==> config.mk <==
export PLATFORM = ihp-sg13g2
export DESIGN_NAME = seg7_display_ctrl_flat
export DESIGN_NICKNAME = d
export VERILOG_FILES = /design/src/rtl/seg7_display_ctrl_if.sv /design/src/rtl/seg7_display_ctrl.sv /design/src/flat_wrapper.sv
export SDC_FILE = /design/constraint.sdc
export NUM_CORES = 1
export LEC_CHECK = 0
export ABC_AREA = 1
export CORE_MARGIN = 20
export CORE_UTILIZATION = 45
export CTS_BUF_LIST = sg13g2_buf_4 sg13g2_buf_8 sg13g2_buf_16
export CTS_CLUSTER_DIAMETER = 200
export DETAILED_ROUTE_END_ITERATION = 12
export DONT_BUFFER_PORTS = 1
export PLACE_DENSITY = 0.7
export SYNTH_ARGS = -nofsm -noshare
export SYNTH_HDL_FRONTEND = slang
export SYNTH_SLANG_ARGS = --single-unit
export TNS_END_PERCENT = 5
==> constraint.sdc <==
create_clock -name clk_i -period 2.81 [get_ports clk_i]
set_input_delay 0.562 -clock clk_i [delete_from_list [all_inputs] [get_ports clk_i]]
set_output_delay 0.562 -clock clk_i [all_outputs]
set_load 0.01 [all_outputs]
==> src/rtl/seg7_display_ctrl_if.sv <==
// rtl/seg7_display_ctrl_if.sv - control/status and pin bundle for the 7-segment display controller
interface seg7_display_ctrl_if #(
    parameter int NUM_DIGITS = 8,
    parameter int BIN_WIDTH  = 16
);
    logic                  load;
    logic [BIN_WIDTH-1:0]  value;
    logic                  enable;
    logic                  busy;
    logic                  done;
    logic                  overflow;
    logic [6:0]            seg;
    logic [NUM_DIGITS-1:0] an;

    modport master (
        output load, value, enable,
        input  busy, done, overflow, seg, an
    );

    modport slave (
        input  load, value, enable,
        output busy, done, overflow, seg, an
    );
endinterface

==> src/rtl/seg7_display_ctrl.sv <==
// rtl/seg7_display_ctrl.sv - multiplexed N-digit 7-segment driver with iterative binary-to-BCD
module seg7_display_ctrl #(
    parameter int NUM_DIGITS   = 8,
    parameter int BIN_WIDTH    = 16,
    parameter int REFRESH_BITS = 17,
    parameter int BLANK_LZ     = 1
) (
    input  logic                clk_i,
    input  logic                rst_i,
    seg7_display_ctrl_if.slave  disp
);
    localparam int STORE_W = 4 * NUM_DIGITS;
    // One extra nibble above the displayed digits catches values too big to show.
    localparam int SCR_W   = 4 * (NUM_DIGITS + 1);
    localparam int IDX_W   = (NUM_DIGITS > 1) ? $clog2(NUM_DIGITS) : 1;
    localparam int CNT_W   = (BIN_WIDTH > 1) ? $clog2(BIN_WIDTH) : 1;

    localparam logic [6:0] SEG_OFF  = 7'b1111111;
    localparam logic [6:0] SEG_DASH = 7'b0111111;

    typedef enum logic [1:0] {
        S_IDLE,
        S_CONV,
        S_COMMIT
    } state_t;

    state_t                  state_q;
    logic [BIN_WIDTH-1:0]    shift_q;
    logic [SCR_W-1:0]        scratch_q;
    logic [SCR_W-1:0]        scratch_adj;
    logic [SCR_W-1:0]        scratch_d;
    logic                    carry_out;
    logic                    sticky_q;
    logic [CNT_W-1:0]        bit_cnt_q;
    logic [STORE_W-1:0]      store_q;
    logic                    ovf_q;
    logic                    busy_q;
    logic                    done_q;

    logic [REFRESH_BITS-1:0] dwell_q;
    logic [IDX_W-1:0]        idx_q;
    logic [IDX_W-1:0]        idx_d;
    logic [NUM_DIGITS-1:0]   upper_nz;
    logic                    nz_acc;
    logic [3:0]              digit_sel;
    logic                    blank;
    logic [6:0]              seg_q;
    logic [6:0]              seg_d;
    logic [NUM_DIGITS-1:0]   an_q;
    logic [NUM_DIGITS-1:0]   an_d;

    function automatic logic [6:0] decode(input logic [3:0] d);
        case (d)
            4'd0:    decode = 7'b1000000;
            4'd1:    decode = 7'b1111001;
            4'd2:    decode = 7'b0100100;
            4'd3:    decode = 7'b0110000;
            4'd4:    decode = 7'b0011001;
            4'd5:    decode = 7'b0010010;
            4'd6:    decode = 7'b0000010;
            4'd7:    decode = 7'b1111000;
            4'd8:    decode = 7'b0000000;
            4'd9:    decode = 7'b0010000;
            default: decode = SEG_OFF;
        endcase
    endfunction

    // One double-dabble step: correct every nibble >= 5, then shift in the next binary bit.
    always_comb begin
        scratch_adj = scratch_q;
        for (int n = 0; n <= NUM_DIGITS; n++) begin
            if (scratch_q[4*n +: 4] >= 4'd5) begin
                scratch_adj[4*n +: 4] = scratch_q[4*n +: 4] + 4'd3;
            end
        end
        scratch_d = {scratch_adj[SCR_W-2:0], shift_q[BIN_WIDTH-1]};
        carry_out = scratch_adj[SCR_W-1];
    end

    // Conversion FSM; the display store only changes in COMMIT so the old value stays visible.
    always_ff @(posedge clk_i or posedge rst_i) begin
        if (rst_i) begin
            state_q   <= S_IDLE;
            shift_q   <= '0;
            scratch_q <= '0;
            sticky_q  <= 1'b0;
            bit_cnt_q <= '0;
            store_q   <= '0;
            ovf_q     <= 1'b0;
            busy_q    <= 1'b0;
            done_q    <= 1'b0;
        end else begin
            done_q <= 1'b0;
            case (state_q)
                S_IDLE: begin
                    if (disp.load) begin
                        shift_q   <= disp.value;
                        scratch_q <= '0;
                        sticky_q  <= 1'b0;
                        bit_cnt_q <= CNT_W'(BIN_WIDTH - 1);
                        busy_q    <= 1'b1;
                        state_q   <= S_CONV;
                    end
                end
                S_CONV: begin
                    shift_q   <= shift_q << 1;
                    scratch_q <= scratch_d;
                    // A bit falling off the top means the value outgrew even the spare nibble.
                    sticky_q  <= sticky_q | carry_out;
                    if (bit_cnt_q == '0) begin
                        state_q <= S_COMMIT;
                    end else begin
                        bit_cnt_q <= bit_cnt_q - 1'b1;
                    end
                end
                S_COMMIT: begin
                    store_q <= scratch_q[STORE_W-1:0];
                    ovf_q   <= sticky_q | (scratch_q[SCR_W-1 -: 4] != 4'd0);
                    done_q  <= 1'b1;
                    busy_q  <= 1'b0;
                    state_q <= S_IDLE;
                end
                default: begin
                    state_q <= S_IDLE;
                    busy_q  <= 1'b0;
                end
            endcase
        end
    end

    // Next scan slot, leading-zero mask and segment pattern for the digit about to be driven.
    always_comb begin
        idx_d = idx_q;
        if (&dwell_q) begin
            idx_d = (idx_q == IDX_W'(NUM_DIGITS - 1)) ? '0 : idx_q + 1'b1;
        end
        nz_acc   = 1'b0;
        upper_nz = '0;
        for (int i = NUM_DIGITS - 1; i >= 0; i--) begin
            nz_acc      = nz_acc | (store_q[4*i +: 4] != 4'd0);
            upper_nz[i] = nz_acc;
        end
        digit_sel = store_q[4*int'(idx_d) +: 4];
        blank     = (BLANK_LZ != 0) && (idx_d != '0) && !upper_nz[idx_d];
        if (ovf_q) begin
            seg_d = SEG_DASH;
        end else if (blank) begin
            seg_d = SEG_OFF;
        end else begin
            seg_d = decode(digit_sel);
        end
        an_d = disp.enable ? ~(NUM_DIGITS'(1) << idx_d) : '1;
    end

    // Free-running dwell counter and registered digit/anode outputs; scan continues while dark.
    always_ff @(posedge clk_i or posedge rst_i) begin
        if (rst_i) begin
            dwell_q <= '0;
            idx_q   <= '0;
            seg_q   <= SEG_OFF;
            an_q    <= '1;
        end else begin
            dwell_q <= dwell_q + 1'b1;
            idx_q   <= idx_d;
            seg_q   <= seg_d;
            an_q    <= an_d;
        end
    end

    assign disp.busy     = busy_q;
    assign disp.done     = done_q;
    assign disp.overflow = ovf_q;
    assign disp.seg      = seg_q;
    assign disp.an       = an_q;
endmodule

==> src/flat_wrapper.sv <==
// flat-port wrapper written by rule: the top's interface ports become plain ports
module seg7_display_ctrl_flat 
#(
    parameter int NUM_DIGITS   = 8,
    parameter int BIN_WIDTH    = 16,
    parameter int REFRESH_BITS = 17,
    parameter int BLANK_LZ     = 1
)
  (clk_i, rst_i, disp_load, disp_value, disp_enable, disp_busy, disp_done, disp_overflow, disp_seg, disp_an);
  seg7_display_ctrl_if #(.NUM_DIGITS(NUM_DIGITS), .BIN_WIDTH(BIN_WIDTH)) disp_i ();
  input  logic clk_i;
  input  logic rst_i;
  input wire logic [$bits(disp_i.load)-1:0] disp_load;
  input wire logic [$bits(disp_i.value)-1:0] disp_value;
  input wire logic [$bits(disp_i.enable)-1:0] disp_enable;
  output wire logic [$bits(disp_i.busy)-1:0] disp_busy;
  output wire logic [$bits(disp_i.done)-1:0] disp_done;
  output wire logic [$bits(disp_i.overflow)-1:0] disp_overflow;
  output wire logic [$bits(disp_i.seg)-1:0] disp_seg;
  output wire logic [$bits(disp_i.an)-1:0] disp_an;
  assign disp_i.load = disp_load;
  assign disp_i.value = disp_value;
  assign disp_i.enable = disp_enable;
  assign disp_busy = disp_i.busy;
  assign disp_done = disp_i.done;
  assign disp_overflow = disp_i.overflow;
  assign disp_seg = disp_i.seg;
  assign disp_an = disp_i.an;
  seg7_display_ctrl #(.NUM_DIGITS(NUM_DIGITS), .BIN_WIDTH(BIN_WIDTH), .REFRESH_BITS(REFRESH_BITS), .BLANK_LZ(BLANK_LZ)) u_core (.clk_i(clk_i), .rst_i(rst_i), .disp(disp_i));
endmodule
==> ihp-sg13g2_excerpts/config.mk <==
# From ihp-sg13g2/config.mk (excerpt)
# A value set with ?= is a default, which the design's own settings replace.
export DONT_USE_CELLS += \
sg13g2_lgcp_1 \
sg13g2_sighold \
sg13g2_slgcp_1 \
sg13g2_dfrbp_2
export IO_PLACER_V ?= Metal2
export IO_PLACER_H ?= Metal3
export CORE_MARGIN ?= 17.5
export PLACE_DENSITY ?= 0.65
export MIN_ROUTING_LAYER    ?= Metal2
export MAX_ROUTING_LAYER    ?= Metal5
==> ihp-sg13g2_excerpts/tech.lef <==
# From ihp-sg13g2/lef/sg13g2_tech.lef (excerpt)
LAYER Metal1
  TYPE ROUTING ;
  DIRECTION HORIZONTAL ;
  PITCH 0.42 ;
  WIDTH 0.16 ;
END Metal1
LAYER Metal2
  TYPE ROUTING ;
  DIRECTION VERTICAL ;
  PITCH 0.48 ;
  WIDTH 0.20 ;
END Metal2
LAYER Metal3
  TYPE ROUTING ;
  DIRECTION HORIZONTAL ;
  PITCH 0.42 ;
  WIDTH 0.20 ;
END Metal3
LAYER Metal4
  TYPE ROUTING ;
  DIRECTION VERTICAL ;
  PITCH 0.48 ;
  WIDTH 0.20 ;
END Metal4
LAYER Metal5
  TYPE ROUTING ;
  DIRECTION HORIZONTAL ;
  PITCH 0.42 ;
  WIDTH 0.20 ;
END Metal5
# From ihp-sg13g2/lef/sg13g2_stdcell.lef (excerpt)
SITE CoreSite
  CLASS CORE ;
  SIZE 0.48 BY 3.78 ;
END CoreSite
==> ihp-sg13g2_excerpts/setRC.tcl <==
# From ihp-sg13g2/setRC.tcl (excerpt)
# kohm/um and pF/um, for estimates until the routed wires are extracted.
set_layer_rc -layer Metal2 -resistance 2.53519E-03 -capacitance 1.69121E-04
set_layer_rc -layer Metal3 -resistance 1.54329E-03 -capacitance 1.82832E-04
set_layer_rc -layer Metal4 -resistance 6.31424E-04 -capacitance 1.66454E-04
set_layer_rc -layer Metal5 -resistance 6.84051E-04 -capacitance 8.57431E-05
set_wire_rc -signal -resistance 2.07259E-03 -capacitance 1.73072E-04
set_wire_rc -clock -resistance 2.48603E-03 -capacitance 1.44812E-04
==> ihp-sg13g2_excerpts/cells.lib <==
/* Parts of the Liberty data used for synthesis and timing (excerpt, values as in the source).
   Cells: for some kinds of gate, the type with the most instances after synthesis of run 1. It also
   covers part of the worst setup path after layout of run 1. Some of that path's arcs have their
   delay table, with only the index points near the path's slews and loads. The other tables are
   samples, cut to their first index points. Other cells, attributes and tables are omitted. */
/* ihp-sg13g2/lib/sg13g2_stdcell_typ_1p20V_25C.lib */
library (sg13g2_stdcell_typ_1p20V_25C) {
  delay_model : table_lookup;
  capacitive_load_unit (1,pf);
  leakage_power_unit : "1pW";
  time_unit : "1ns";
  voltage_unit : "1V";
  nom_temperature : 25;
  nom_voltage : 1.2;
  operating_conditions (sg13g2_stdcell_typ_1p20V_25C) {
    process : 1;
    temperature : 25;
    voltage : 1.2;
  }
  lu_table_template (TIMING_DELAY_7x7ds1) {
    variable_1 : input_net_transition;
    variable_2 : total_output_net_capacitance;
  }
  power_lut_template (passive_POWER_7x1ds1) {
    variable_1 : input_transition_time;
  }
  cell (sg13g2_buf_2) {
    area : 9.072;
    pin (X) {
      direction : "output";
      function : "A";
      max_capacitance : 0.6;
      timing () {
        related_pin : "A";
        timing_sense : positive_unate;
        timing_type : combinational;
        cell_fall (TIMING_DELAY_7x7ds1) {
          index_1 ("0.0966, 0.174");
          index_2 ("0.001, 0.0468");
          values ( \
            "0.0973287, 0.160149", \
            "0.121182, 0.185907" \
          );
        }
      }
    }
    pin (A) {
      direction : "input";
      capacitance : 0.00261926;
    }
  }
  cell (sg13g2_dfrbpq_1) {
    area : 48.9888;
    cell_leakage_power : 510.516;
    pin (Q) {
      direction : "output";
      function : "IQ";
      max_capacitance : 0.3;
      timing () {
        related_pin : "CLK";
        timing_sense : non_unate;
        timing_type : rising_edge;
        cell_rise (TIMING_DELAY_7x7ds1) {
          index_1 ("0.0186, 0.0966");
          index_2 ("0.001, 0.0234, 0.039");
          values ( \
            "0.156312, 0.221556, 0.264872", \
            "0.193883, 0.259702, 0.303134" \
          );
        }
      }
    }
    pin (CLK) {
      direction : "input";
      capacitance : 0.00276968;
      internal_power () {
        rise_power (passive_POWER_7x1ds1) {
          index_1 ("0.0186, 0.0966");
          values ( \
            "0.0110468, 0.0106605" \
          );
        }
      }
    }
    pin (D) {
      direction : "input";
      capacitance : 0.00141962;
    }
    pin (RESET_B) {
      direction : "input";
      capacitance : 0.00508666;
    }
    ff (IQ,IQN) {
      clear : "RESET_B'";
      clocked_on : "CLK";
      next_state : "D";
    }
  }
  cell (sg13g2_inv_1) {
    area : 5.4432;
    cell_leakage_power : 63.0032;
    pin (Y) {
      direction : "output";
      function : "!(A)";
      max_capacitance : 0.3;
    }
    pin (A) {
      direction : "input";
      capacitance : 0.00286745;
    }
  }
  cell (sg13g2_nand2_1) {
    area : 7.2576;
    cell_leakage_power : 81.2456;
    pin (Y) {
      direction : "output";
      function : "!(A*B)";
      max_capacitance : 0.3;
    }
    pin (A) {
      direction : "input";
      capacitance : 0.00288593;
    }
    pin (B) {
      direction : "input";
      capacitance : 0.00297812;
    }
  }
  cell (sg13g2_nand2_2) {
    area : 10.8864;
    pin (Y) {
      direction : "output";
      function : "!(A*B)";
      max_capacitance : 0.6;
      timing () {
        related_pin : "A";
        timing_sense : negative_unate;
        timing_type : combinational;
        cell_fall (TIMING_DELAY_7x7ds1) {
          index_1 ("0.0966, 0.174");
          index_2 ("0.001, 0.0468");
          values ( \
            "0.0486642, 0.169885", \
            "0.0604594, 0.205843" \
          );
        }
      }
    }
    pin (A) {
      direction : "input";
      capacitance : 0.00559162;
    }
    pin (B) {
      direction : "input";
      capacitance : 0.00571313;
    }
  }
  cell (sg13g2_nor2_1) {
    area : 7.2576;
    cell_leakage_power : 82.9235;
    pin (Y) {
      direction : "output";
      function : "!(A+B)";
      max_capacitance : 0.3;
    }
    pin (A) {
      direction : "input";
      capacitance : 0.00304068;
    }
    pin (B) {
      direction : "input";
      capacitance : 0.00291906;
    }
  }
  cell (sg13g2_nor3_2) {
    area : 16.3296;
    pin (Y) {
      direction : "output";
      function : "!(A+B+C)";
      max_capacitance : 0.6;
      timing () {
        related_pin : "C";
        timing_sense : negative_unate;
        timing_type : combinational;
        cell_rise (TIMING_DELAY_7x7ds1) {
          index_1 ("0.0186, 0.0966, 0.174");
          index_2 ("0.001, 0.0468, 0.078");
          values ( \
            "0.0462979, 0.253526, 0.390759", \
            "0.0695274, 0.282839, 0.420789", \
            "0.0837911, 0.313448, 0.451341" \
          );
        }
      }
    }
    pin (A) {
      direction : "input";
      capacitance : 0.00575969;
    }
    pin (B) {
      direction : "input";
      capacitance : 0.0057518;
    }
    pin (C) {
      direction : "input";
      capacitance : 0.00557185;
    }
  }
}
Yosys cells after proc, flatten, opt, wreduce, memory -nomap -nowiden --
Memory sizes are Yosys's and may differ from the RTL's. Cells that the tools add are included.
Cells by class: reduce and logical (&&, ||, !) cells 20, magnitude comparators 10, bitwise operators 11, multiplexer cells 31, add/subtract/negate cells 12, shift-type cells 2, eq/ne operators 6
Operators by type and width (count):
- $pmux W36 S2 | 1
- $mux W4 | 11
- $add A4 B2 Y4 const B | 9
- $ge A4 B3 Y1 const B | 9
- $mux W36 | 1
- $reduce_bool A4 Y1 | 9
- $pmux W16 S2 | 1
- $shiftx A32 B6 Y4 | 1
- $add A17 B1 Y17 const B | 1
- $reduce_and A17 Y1 | 1
- $mux W16 | 1
- $mux W7 | 2
- $or A1 B1 Y1 | 9
- $mux W8 | 1
- $not A8 Y8 | 1
- $pmux W4 S2 | 1
- $shl A1 B3 Y8 const A | 1
- $mux W3 | 2
- $reduce_and A2 Y1 | 3
- $logic_not A4 Y1 | 1
- $lt A3 B4 Y1 const B | 1
- $mux W1 | 4
- $mux W2 | 2
- $ne A2 B2 Y1 const B | 2
- other kinds (16) | 17
Word-level totals: input bits 20, memories 1, register bits after elaboration 129, word-level logic and storage cells 106, output and inout port bits 18, bits in read-only memories 112
Memory list:
- (no name shown) | depth 16, bits a word 7, rd ports 1, clocked after memory_dff 0, write ports 0, RTL line seg7_display_ctrl.sv:53 | case (d)

Depth between registers and ports, before layout --
Gate-level depths: netlist of run 1.
depth after elaboration 14, gate-level depth with buffers 20

Worst setup path after synthesis of run 1 --
No wires, ideal clock.
path kind reg2reg, from register u_core.dwell_q[0], to register u_core.seg_q[3] (netlist: u_core.disp.seg[3]), clock period less this slack 2.113 ns, stages on the path, launching flop included 18, buffers on the path 1, required time 2.684 ns, data arrival time 1.987 ns, slack 0.697 ns, cells stage by stage dfrbpq_1 nand3_1 nor3_2 nand4_1 nor3_2 nand4_1 nor3_2 nand4_1 buf_4 nor2_2 xnor2_1 nor2b_1 nand2_1 nand2_2 nand2_2 nand2_2 nand2_2 nor3_2
Between the ends: longest elaborated chain between the ends 8, elaborated cells between the ends (all ways) 11, those cells by class 1 x shift; 5 x mux; 4 x reduce/logical; 1 x memory
RTL lines:
- from (decl) | RTL line seg7_display_ctrl.sv:40 | logic [REFRESH_BITS-1:0] dwell_q;
- from (signal assigned) | RTL line seg7_display_ctrl.sv:163 | dwell_q <= dwell_q + 1'b1;
- $reduce_and A17 Y1 (*) | RTL line seg7_display_ctrl.sv:134 | if (&dwell_q) begin
- $mux W3 (*) | RTL line seg7_display_ctrl.sv:134
- parallel branches: the longest is 4 deep, another holds $mem_v2 Z16 W7
- $mux W7 (*) | RTL line seg7_display_ctrl.sv:147 | end else if (blank) begin
- $mux W7 (*) | RTL line seg7_display_ctrl.sv:145 | if (ovf_q) begin
- to (signal assigned) | RTL line seg7_display_ctrl.sv:165 | seg_q <= seg_d;
- to (decl) | RTL line seg7_display_ctrl.sv:47 | logic [6:0] seg_q;
Mark *: on every way between the ends. The select of a mux whose other input is x is not followed. A chain may end at the register's enable or synchronous reset.

Worst setup path after layout of run 1 --
from register u_core.dwell_q[0], to register u_core.seg_q[6] (netlist: u_core.disp.seg[6])
The elaborated chain is that of the path after synthesis.

The excerpt's cells in the synthesized netlist of run 1 --
Cells by type:
- dfrbpq_1 | count 129, area 6319.6 µm²
- inv_1 | count 118, area 642.3 µm²
- nand2_1 | count 110, area 798.3 µm²
- nor2_1 | count 95, area 689.5 µm²
- nand2_2 | count 10, area 108.9 µm²
- nor3_2 | count 7, area 114.3 µm²
- types not in the excerpt (17) | count 268, area 2597.3 µm²
- total | count 737, area 11270.1 µm²

Worst setup path after layout of run 1, arc by arc --
Extracted parasitics: loads include the wires, and delays are computed at the effective capacitance, not at the whole load.
Launch: path kind reg2reg, clock arrival at the launching flip-flop 0.3710 ns
Arcs:
- dfrbpq_1 | timing arc CLK -> Q, edges rise -> rise, input wire delay 0.0000 ns, input transition 0.0222 ns, load 0.0216 pF, arc delay 0.2179 ns, output arrival 0.5889 ns
- nand2_1 | timing arc B -> Y, edges rise -> fall, input wire delay 0.0002 ns, input transition 0.0946 ns, load 0.0121 pF, arc delay 0.1109 ns, output arrival 0.7001 ns
- nor3_2 | timing arc C -> Y, edges fall -> rise, input wire delay 0.0000 ns, input transition 0.0852 ns, load 0.0086 pF, arc delay 0.1013 ns, output arrival 0.8014 ns
- nand4_1 | timing arc B -> Y, edges rise -> fall, input wire delay 0.0000 ns, input transition 0.0962 ns, load 0.0062 pF, arc delay 0.1393 ns, output arrival 0.9407 ns
- buf_2 | timing arc A -> X, edges fall -> fall, input wire delay 0.0001 ns, input transition 0.1072 ns, load 0.0165 pF, arc delay 0.1217 ns, output arrival 1.0625 ns
- nor3_2 | timing arc C -> Y, edges fall -> rise, input wire delay 0.0004 ns, input transition 0.0394 ns, load 0.0109 pF, arc delay 0.0976 ns, output arrival 1.1606 ns
- nand3_1 | timing arc A -> Y, edges rise -> fall, input wire delay 0.0000 ns, input transition 0.1033 ns, load 0.0122 pF, arc delay 0.1452 ns, output arrival 1.3058 ns
- nor3_2 | timing arc C -> Y, edges fall -> rise, input wire delay 0.0001 ns, input transition 0.1286 ns, load 0.0086 pF, arc delay 0.1122 ns, output arrival 1.4181 ns
- nand3_1 | timing arc A -> Y, edges rise -> fall, input wire delay 0.0001 ns, input transition 0.1028 ns, load 0.0116 pF, arc delay 0.1411 ns, output arrival 1.5592 ns
- nor3_1 | timing arc C -> Y, edges fall -> rise, input wire delay 0.0001 ns, input transition 0.1240 ns, load 0.0061 pF, arc delay 0.1336 ns, output arrival 1.6929 ns
- nand3_1 | timing arc A -> Y, edges rise -> fall, input wire delay 0.0001 ns, input transition 0.1247 ns, load 0.0153 pF, arc delay 0.1741 ns, output arrival 1.8671 ns
- nand2_2 | timing arc B -> Y, edges fall -> rise, input wire delay 0.0002 ns, input transition 0.1567 ns, load 0.0314 pF, arc delay 0.1258 ns, output arrival 1.9931 ns
- nand2_2 | timing arc A -> Y, edges rise -> fall, input wire delay 0.0003 ns, input transition 0.0995 ns, load 0.0433 pF, arc delay 0.1616 ns, output arrival 2.1550 ns
- nor2b_1 | timing arc A -> Y, edges fall -> rise, input wire delay 0.0004 ns, input transition 0.1487 ns, load 0.0060 pF, arc delay 0.1020 ns, output arrival 2.2574 ns
- nor2_1 | timing arc B -> Y, edges rise -> fall, input wire delay 0.0001 ns, input transition 0.0861 ns, load 0.0069 pF, arc delay 0.0597 ns, output arrival 2.3171 ns
- nand2_1 | timing arc A -> Y, edges fall -> rise, input wire delay 0.0001 ns, input transition 0.0471 ns, load 0.0068 pF, arc delay 0.0490 ns, output arrival 2.3662 ns
- nand2_2 | timing arc B -> Y, edges rise -> fall, input wire delay 0.0000 ns, input transition 0.0412 ns, load 0.0219 pF, arc delay 0.0874 ns, output arrival 2.4537 ns
- nor2_1 | timing arc A -> Y, edges fall -> rise, input wire delay 0.0003 ns, input transition 0.0804 ns, load 0.0106 pF, arc delay 0.1190 ns, output arrival 2.5730 ns
- nand2_1 | timing arc B -> Y, edges rise -> fall, input wire delay 0.0002 ns, input transition 0.1088 ns, load 0.0090 pF, arc delay 0.1004 ns, output arrival 2.6736 ns
- nand3_1 | timing arc A -> Y, edges fall -> rise, input wire delay 0.0001 ns, input transition 0.0693 ns, load 0.0036 pF, arc delay 0.0497 ns, output arrival 2.7235 ns
- nand2_1 | timing arc A -> Y, edges rise -> fall, input wire delay 0.0000 ns, input transition 0.0408 ns, load 0.0021 pF, arc delay 0.0414 ns, output arrival 2.7649 ns
At the end point: data arrival time 2.7649 ns, required time 3.0606 ns, slack 0.2957 ns

==> results of run 1 <==
area by class of cell:
type | count | area (µm²)
flip-flops and latches | 129 | 6320
fillers | 1329 | 11450
repair buffers | 57 | 420.9
clock inverters | 1 | 5.443
inverters | 119 | 651.4
clock buffers | 49 | 1504
multi-input cells | 466 | 4121
registers in the layout, indices dropped and copies added, names as in the netlist:
signal                flops
u_core.store_q           32
u_core.disp.an            8
u_core.disp.done          1
u_core.bit_cnt_q          4
u_core.shift_q           16
u_core.disp.overflow      1
u_core.dwell_q           17
u_core.sticky_q           1
u_core.disp.busy          1
u_core.state_q            2
u_core.idx_q              3
u_core.scratch_q         36
u_core.disp.seg           7
worst max-delay path, cell delays in order, from the launching register on:
cell	delay [ns]
dfrbpq_1	0.22
nand2_1	0.11
nor3_2	0.10
nand4_1	0.14
buf_2	0.12
nor3_2	0.10
nand3_1	0.15
nor3_2	0.11
nand3_1	0.14
nor3_1	0.13
nand3_1	0.17
nand2_2	0.13
nand2_2	0.16
nor2b_1	0.10
nor2_1	0.06
nand2_1	0.05
nand2_2	0.09
nor2_1	0.12
nand2_1	0.10
nand3_1	0.05
nand2_1	0.04
synthesized netlist by cell type, types with 2 or more instances:
library cell / instances
nand2_1: 110
nor4_1: 6
nor2_1: 95
nand2_2: 10
a22oi_1: 25
nor2b_1: 6
nor2_2: 6
xnor2_1: 10
o21ai_1: 74
a21oi_1: 45
nor3_1: 9
a21o_1: 11
nand3_1: 38
nor3_2: 7
nand2b_1: 3
xor2_1: 3
inv_1: 118
dfrbpq_1: 129
buf_1: 21
buf_4: 2
nand3b_1: 2
nand4_1: 6
logic make-up (layout without fill, tap and decap cells):
kind of cell              count (synthesis)  count (layout)  synth area share
DFF                                     129             129            0.5607
AOI/OAI and AO/OA                       155             155            0.1323
buffers and inverters                   142             226           0.07373
xor gates and xnor gates                 13              13           0.01674
and+or+nand+nor                         298             298            0.2165
where the power goes:
part	total (mW)	internal, mW	switching, mW
clock network	2.36	1.68	0.670
logic	1.42	0.500	0.924
registers	3.70	3.41	0.286
path summary, 6_finish.rpt:
check,from,end,slack (ns),cells after the start
max,u_core.dwell_q[0]$_DFF_PP0_,u_core.disp.seg[6]$_DFF_PP1_,0.30,20
max in group asynchronous,rst_i,u_core.scratch_q[24]$_DFFE_PP0P_,1.70,4
min reg2reg,u_core.dwell_q[8]$_DFF_PP0_,u_core.dwell_q[8]$_DFF_PP0_,0.28,1
min,u_core.dwell_q[8]$_DFF_PP0_,u_core.dwell_q[8]$_DFF_PP0_,0.28,1
min in group asynchronous,rst_i,u_core.store_q[4]$_DFFE_PP0P_,0.41,1
max reg2reg,u_core.dwell_q[0]$_DFF_PP0_,u_core.disp.seg[6]$_DFF_PP1_,0.30,20
metrics by stage:
stage,setup WS (ns),util
6_report,0.2957,0.5321
2_1_floorplan,0.6971,-
3_3_place_gp,0.4333,0.4688
4_1_cts,0.2532,0.5304
3_5_place_dp,0.2541,0.4688
5_1_grt,0.01454,0.5321
per-layer routing:
metal   part of all wire  up-vias
Metal4             0.034        0
Metal3              0.43      160
Metal1                 -     2659
Metal2              0.53     2427
Metal5                 0        -
==> flow_summary.toml, run 1 <==
[outcome]
status = "finished, violations left"
violations = "fanout limit"

[power]
leakagePower_nw = 802.6
powerDensity_nw_per_um2 = 574.3
p_total_mw = 7.478
irDropWorstVdd_uv = 16530

[worst_setup_path]
worstSetupPathType = "reg2reg"
crit_path_max_fanout = 8
cp-start-kind = "register"
endpoint_kind = "register"
cp.arrival_ns = 2.76
cp.required_ns = 3.06

[global_routing]
grt_pass1_vias = 5143
grt_max_degree = 17
grt_use_metal4 = 0.001255
busiest_layer = "Metal2"
use_metal2 = 0.1836
grt_pass1_wl_mm = 32.93
overflow = 0
grtUsageTotal = 0.07159
grtUsagemetal3 = 0.1101
antenna_found_initial = 0

[synth]
yosys_most_used_dff = "dfrbpq_1"
synth_area_um2 = 11270
yosysWarnings = 1
yosysTopAreaCell = "dfrbpq_1"
syn-num-nets = 757
synthCells = 737
synth-seq-cells = 129
synth-seq-area-share = 0.5607
synth.top_cell.area_share = 0.5607
synth_cell_type_count = 23
synth_area_leaders = "dfrbpq_1 (56%), nand2_1 (7.1%), nor2_1 (6.1%)"
synth_area_per_cell_um2 = 15.29

[floorplan]
coreArea_um2 = 24470
die_area_um2 = 39310
die_w_um = 198.3
initial_core_util = 0.4605
fp.dieH_um = 198.3
nWellTaps = 0
rows = 41
ios = 38

[cells_and_area]
final_nets = 842
fin_area_um2 = 13020
mostFrequentLayoutCells = "dfrbpq_1 (129), inv_1 (118), nand2_1 (110)"
drive_above_1_share = 0.09501
finalNonFillerCells = 821
final_common_cell = "dfrbpq_1"
antennaDiodeCount = 0
area_growth_pct = 15.53

[route]
dr.first_iter.drc_count = 292
vias_per_cell = 6.390
wl_metal4_um = 707
routed_wl_mm = 20.57
drc = 0
dr_total_vias = 5246
dr.pass1.iters = 5
wl_metal2_mm = 10.98
drtAntennaViolNets = 0
wire_per_inst_um = 25.06
route.metal3.wl_mm = 8.880

[timing]
finalSetupViolCount = 0
drv_fanout = 1
relSlewSlack = 0.8770
period_share = 0.8948
period_minus_slack_ns = 2.514
skew_ns = 0.01413
hold_ws_ns = 0.2825
fmax_mhz = 397.7
hold_viol = 0
tightestPinTransition_ns = 0.3083
slew_viol_final = 0
rsz0062_at_grt = "no"
timing.setup.tns_ns = 0

[clock_network]
post_cts_resized = 0
cts-root-buf = "buf_8"
postCtsSetupRepairBufs = 0
clk_path_buf_depth = 3
postCtsHoldBufs = 0
cts_buffers = 49
clock-sinks = 129
htree_levels = 5
clkLatencyLatePin_ns = 0.37
clk_pin_slew_ns = 0.02
cts_tree = "built"

[place]
dp_cells = 766
hpwl_mm = 15.07
io_buffers = 0
gp_congestion = 0.5307
dpl-instance-area_um2 = 11470

[worst_hold_path]
hold_class = "reg2reg"

[flow_run]
maxCapViolCount = 0
Power figures use the tool's default switching activity.
==> run 2, diff against run 1 <==
CORE_ASPECT_RATIO = 0.9   (was default)
==> run 2 against run 1 <==
- the flow still finishes with violations (fanout limit)
- routed wire length down 3.9%
- combinational power about the same
- non-clock buffer count down 4
- critical path depth down 2
- die area about the same
- critical path type unchanged
==> flow_summary.toml, run 2 (synthesis gave the netlist of run 1 again) <==
[outcome]
status = "finished, violations left"
violations = "fanout limit"

[cells_and_area]
final_common_cell = "dfrbpq_1"
final_util = 0.5292
regMostFlops = "u_core.scratch_q"
area_growth_pct = 15.28
reg_top3 = "u_core.scratch_q: 36 flops, u_core.store_q: 32 flops, u_core.dwell_q: 17 flops"
drive_above_1_share = 0.09425
antennaDiodeCount = 0
final_nets = 838
largest_register_ff_count = 36
fin_area_um2 = 12990
mostFrequentLayoutCells = "dfrbpq_1 (129), inv_1 (118), nand2_1 (109)"

[place]
dpl-instance-area_um2 = 11450
hpwl_mm = 14.83
io_buffers = 0
gp_congestion = 0.4944

[power]
swShare = 0.2490
p_int_mw = 5.595
power_switching_mw = 1.855
pwr-share-comb = 0.187
leakagePower_nw = 806.9
irDropWorstVdd_uv = 10190
clkPwrFrac = 0.316
powerDensity_nw_per_um2 = 573.5
power.share.sequential = 0.497

[worst_setup_path]
critPathMaxStageDelay_ns = 0.27
critPathBufInv = 2
crit_path_max_fanout = 8
crit_family = "simple AND/OR/NAND/NOR gates"
reg2regPathDepth = 18
crit_slowest_cell = "nand4_1"
crit_start = "u_core.dwell_q[0]$_DFF_PP0_"
worstSetupPathType = "reg2reg"
cp-start-kind = "register"
cp_num_cells = 18
worstSetupEndpoint = "u_core.disp.seg[6]$_DFF_PP1_"
cp.required_ns = 3.05
endpoint_kind = "register"
cp.arrival_ns = 2.82
reg2reg_slack_ns = 0.23
rr_endpoint = "u_core.disp.seg[6]$_DFF_PP1_"
path_cells = "nand3_1, nor3_2, nand4_1, nor3_2, nand4_1, nor3_2, nand4_1, buf_1, nand2_2, inv_2, nor2_2, a21oi_1, nand2_1, nand2_2, nor2_1, nand2_1, nand3_1, nand2_1"
rr_startpoint = "u_core.dwell_q[0]$_DFF_PP0_"

[floorplan]
coreArea_um2 = 24550
ios = 38
rows = 39
initial_core_util = 0.4590
nWellTaps = 0
fp.dieH_um = 190.1
die_w_um = 206.8
die_area_um2 = 39320

[clock_network]
cts_tree = "built"
htree_levels = 5
postCtsHoldBufs = 0
cts-root-buf = "buf_8"
clkLatencyLatePin_ns = 0.36
cts_buffers = 49
clk_path_buf_depth = 3
clock-sinks = 129
clk_pin_slew_ns = 0.02

[route]
drc = 0
vias_per_cell = 6.293
dr.first_iter.drc_count = 237
dr_total_vias = 5141
drtAntennaViolNets = 0
wire_per_inst_um = 24.19
routed_wl_mm = 19.76
dr.pass1.iters = 4

[flow_run]
maxCapViolCount = 0

[worst_hold_path]
hold_class = "reg2reg"
min_path_cells = 1

[timing]
drv_fanout = 1
fmax_mhz = 387.5
relSlewSlack = 0.8695
tightestPinTransition_ns = 0.3272
period_minus_slack_ns = 2.580
skew_ns = 0.005959
slew_viol_final = 0
rsz0062_at_grt = "yes"
finalSetupViolCount = 0
period_share = 0.9183
hold_viol = 0

[global_routing]
grt_pass1_vias = 5228
grt_max_degree = 17
grtUsageTotal = 0.06991
antenna_found_initial = 0
overflow = 0
grt_pass1_wl_mm = 32.52
==> run 2: repair_timing <==
action | CTS | global route
setup buffers | 0 | 4
gates resized for setup | 0 | 1
hold endpoints to repair | 0 | 0
setup endpoints to repair | 0 | 6
==> run 2: final cells by class <==
type                    count  area, µm²
clock inverters             1      5.443
fillers                  1340      11560
clock buffers              49       1504
repair buffers             53      388.3
inverters                 119      651.4
flip-flops and latches    129       6320
multi-input cells         466       4124
==> run 2: how the worst min path moves through the flow <==
stage | from | end | slack [ns]
after floorplan | u_core.dwell_q[0]$_DFF_PP0_ | u_core.dwell_q[0]$_DFF_PP0_ | 0.26
after global placement | u_core.dwell_q[0]$_DFF_PP0_ | u_core.dwell_q[0]$_DFF_PP0_ | 0.27
after detailed placement | u_core.dwell_q[8]$_DFF_PP0_ | u_core.dwell_q[8]$_DFF_PP0_ | 0.28
after CTS | u_core.dwell_q[8]$_DFF_PP0_ | u_core.dwell_q[8]$_DFF_PP0_ | 0.29
after global routing | disp_enable | u_core.disp.an[7]$_DFF_PP1_ | 0.29
final | u_core.dwell_q[8]$_DFF_PP0_ | u_core.dwell_q[8]$_DFF_PP0_ | 0.28
==> run 2: metrics by stage <==
step	TNS [ns]	worst slack [ns]	power, mW	instances	hold WS (ns)
floorplan	0	0.6971	4.658	737	0.2589
global placement	0	0.3446	5.001	763	0.2690
detailed placement	0	0.1768	5.089	763	0.2806
CTS	0	0.1952	7.459	813	0.2867
global route	-0.01595	-0.009700	7.812	817	0.2897
finish	0	0.2295	7.452	817	0.2826
==> run 2: power groups by stage <==
stage                     Combinational [mW]  Clock, mW  Sequential, mW
after CTS                               1.38       2.37            3.70
after detailed placement                1.37          0            3.72
after floorplan                         1.05          0            3.61
final                                   1.39       2.36            3.70
after global routing                    1.59       2.47            3.75
after global placement                  1.30          0            3.70
==> run 2: routing by layer <==
metal | global-route usage | routed length (µm) | vias to the layer above
Metal5 | 0 | 0 | -
Metal4 | 0.001583 | 712 | 0
Metal2 | 0.1733 | 10100 | 2356
Metal1 | - | - | 2641
Metal3 | 0.1114 | 8944 | 144
==> run 3, diff against run 2 <==
BUFFER_PORTS_ARGS = -buffer_cell sg13g2_buf_2   (was default)
DONT_BUFFER_PORTS = default   (was 1)
PLACE_DENSITY = 0.71   (was 0.7)
SLEW_MARGIN = 20   (was default)
==> run 3 against run 2 <==
- the run still ends with fanout limit unresolved
- sequential power hardly changed
- setup slack better by 0.061 ns
- flip-flop and latch count stayed put
- worst hold slack worse by 0.0060 ns
- clock-buffer cell count stayed put
- sequential share of layout area is 1.5 points lower
==> flow_summary.toml, run 3 (synthesis gave the netlist of run 1 again) <==
[worst_setup_path]
path_cells = "nand3_1, nor3_2, nand4_1, nor3_2, nand4_1, nor3_2, nand4_1, buf_2, buf_2, nand2_2, inv_2, nor2_2, a21oi_1, nand2_1, nand2_2, nor2_2, nand2_1, nand3_1, nand2_1"
endpoint_kind = "register"
critPathMaxStageDelay_ns = 0.21
cp.required_ns = 3.05
reg2regPathDepth = 19
cp-start-kind = "register"
rr_startpoint = "u_core.dwell_q[0]$_DFF_PP0_"
cp.arrival_ns = 2.76
crit_start = "u_core.dwell_q[0]$_DFF_PP0_"
worstSetupPathType = "reg2reg"
crit_path_max_fanout = 8
crit_slowest_cell = "dfrbpq_1"

[clock_network]
clk_pin_slew_ns = 0.02
clock-sinks = 129
clkLatencyLatePin_ns = 0.36
cts_tree = "built"
cts_buffers = 49
clk_path_buf_depth = 3
htree_levels = 5
cts-root-buf = "buf_8"

[timing]
timing.setup.tns_ns = 0
tightestPinTransition_ns = 0.3074
slew_viol_final = 0
period_share = 0.8965
period_minus_slack_ns = 2.519
finalSetupViolCount = 0
skew_ns = 0.005581
fmax_mhz = 397.0
drv_fanout = 1
rsz0062_at_grt = "no"
hold_viol = 0
relSlewSlack = 0.8774

[floorplan]
die_w_um = 206.8
initial_core_util = 0.4590
fp.dieH_um = 190.1
nWellTaps = 0
ios = 38
rows = 39
coreArea_um2 = 24550
die_area_um2 = 39320

[outcome]
violations = "fanout limit"
status = "finished, violations left"

[route]
routed_wl_mm = 19.01
dr_total_vias = 5151
wire_per_inst_um = 22.08
dr.first_iter.drc_count = 267
dr.pass1.iters = 4
vias_per_cell = 5.983
drtAntennaViolNets = 0
wl_metal2_mm = 9.746
wl_metal4_um = 545
drc = 0
route.metal3.wl_mm = 8.699

[worst_hold_path]
hp-start = "u_core.dwell_q[8]$_DFF_PP0_"
min_path_cells = 1
hold_class = "reg2reg"

[power]
power_switching_mw = 1.808
p_int_mw = 5.631
swShare = 0.2430
irDropWorstVdd_uv = 7453
pwr-share-comb = 0.188
leakagePower_nw = 778.4
powerDensity_nw_per_um2 = 555.3
power.share.sequential = 0.495
clkPwrFrac = 0.316

[cells_and_area]
final_nets = 882
mostFrequentLayoutCells = "dfrbpq_1 (129), inv_1 (118), nand2_1 (109)"
reg_top3 = "u_core.scratch_q: 36 flops, u_core.store_q: 32 flops, u_core.dwell_q: 17 flops"
largest_register_ff_count = 36
final_common_cell = "dfrbpq_1"
area_growth_pct = 18.87
antennaDiodeCount = 0
drive_above_1_share = 0.1347
seqCellArea_um2 = 6320
regMostFlops = "u_core.scratch_q"
multiInputGateArea_um2 = 4124
fill_cells = 1378
final_util = 0.5456

[flow_run]
maxCapViolCount = 0

[global_routing]
antenna_found_initial = 0
grtUsagemetal3 = 0.1110
grt_use_metal4 = 0.001470
use_metal2 = 0.1591
grt_max_degree = 17
grt_pass1_vias = 5166
overflow = 0
grt_pass1_wl_mm = 31.00
grtUsageTotal = 0.06662
busiest_layer = "Metal2"

[place]
io_buffers = 37
gp_congestion = 0.4933
hpwl_mm = 13.76
run 3: cell count changes in the layout (fill, tap and decap cells not counted), sizes merged:
cell and delta:
buf +44
run 3: critical path, delay by kind of cell (launching register included):
family                 cells  cell delay, ns
AO/OA/AOI/OAI              1            0.10
flip-flops                 1            0.21
buffers and inverters      3            0.31
AND/OR/NAND/NOR           15            1.76
run 3: timing repair:
item / in CTS / in global routing
setup buffers: 0 / 8
hold buffers: 0 / 0
hold endpoints to repair: 0 / 0
setup endpoints to repair: 0 / 7
gates resized for setup: 0 / 1
run 3: power by group through the flow:
| stage | clock [mW] | combinational [mW] | sequential [mW] |
|---|---|---|---|
| 2_1_floorplan | 0 | 1.05 | 3.61 |
| 3_3_place_gp | 0 | 1.36 | 3.70 |
| 3_5_place_dp | 0 | 1.38 | 3.70 |
| 4_1_cts | 2.37 | 1.40 | 3.69 |
| 5_1_grt | 2.46 | 1.61 | 3.74 |
| 6_report | 2.35 | 1.40 | 3.69 |
run 3: routing by layer:
metal,vias to the layer above,share of wire
Metal2,2293,0.51
Metal1,2736,-
Metal5,-,0.00089
Metal3,120,0.46
Metal4,2,0.029
run 3: worst paths after layout:
kind	endpoint	slack (ns)
max in group asynchronous	u_core.store_q[23]$_DFFE_PP0P_	1.60
setup reg to reg	u_core.disp.seg[6]$_DFF_PP1_	0.29
setup / recovery	u_core.disp.seg[6]$_DFF_PP1_	0.29
hold / removal	u_core.dwell_q[8]$_DFF_PP0_	0.28
hold reg to reg	u_core.dwell_q[8]$_DFF_PP0_	0.28
min in group asynchronous	u_core.store_q[3]$_DFFE_PP0P_	0.47
run 3: layout make-up:
class / count / area share
clock buffers: 49 / 0.1123
multi-input cells: 466 / 0.3078
flip-flops and latches: 129 / 0.4717
inverters: 119 / 0.04862
clock inverters: 1 / 0.0004063
repair buffers: 97 / 0.05918
run 3: stage by stage:
stage | instance area, µm² | hold slack, ns | power (mW) | setup WS, ns | cells
after floorplan | 11270 | 0.2589 | 4.658 | 0.6971 | 737
after global placement | 11800 | 0.2719 | 5.054 | 0.3283 | 803
after detailed placement | 11800 | 0.2761 | 5.087 | 0.1773 | 803
after CTS | 13310 | 0.2830 | 7.460 | 0.1517 | 853
after global routing | 13400 | 0.2886 | 7.806 | 0.02081 | 861
final | 13400 | 0.2766 | 7.440 | 0.2909 | 861
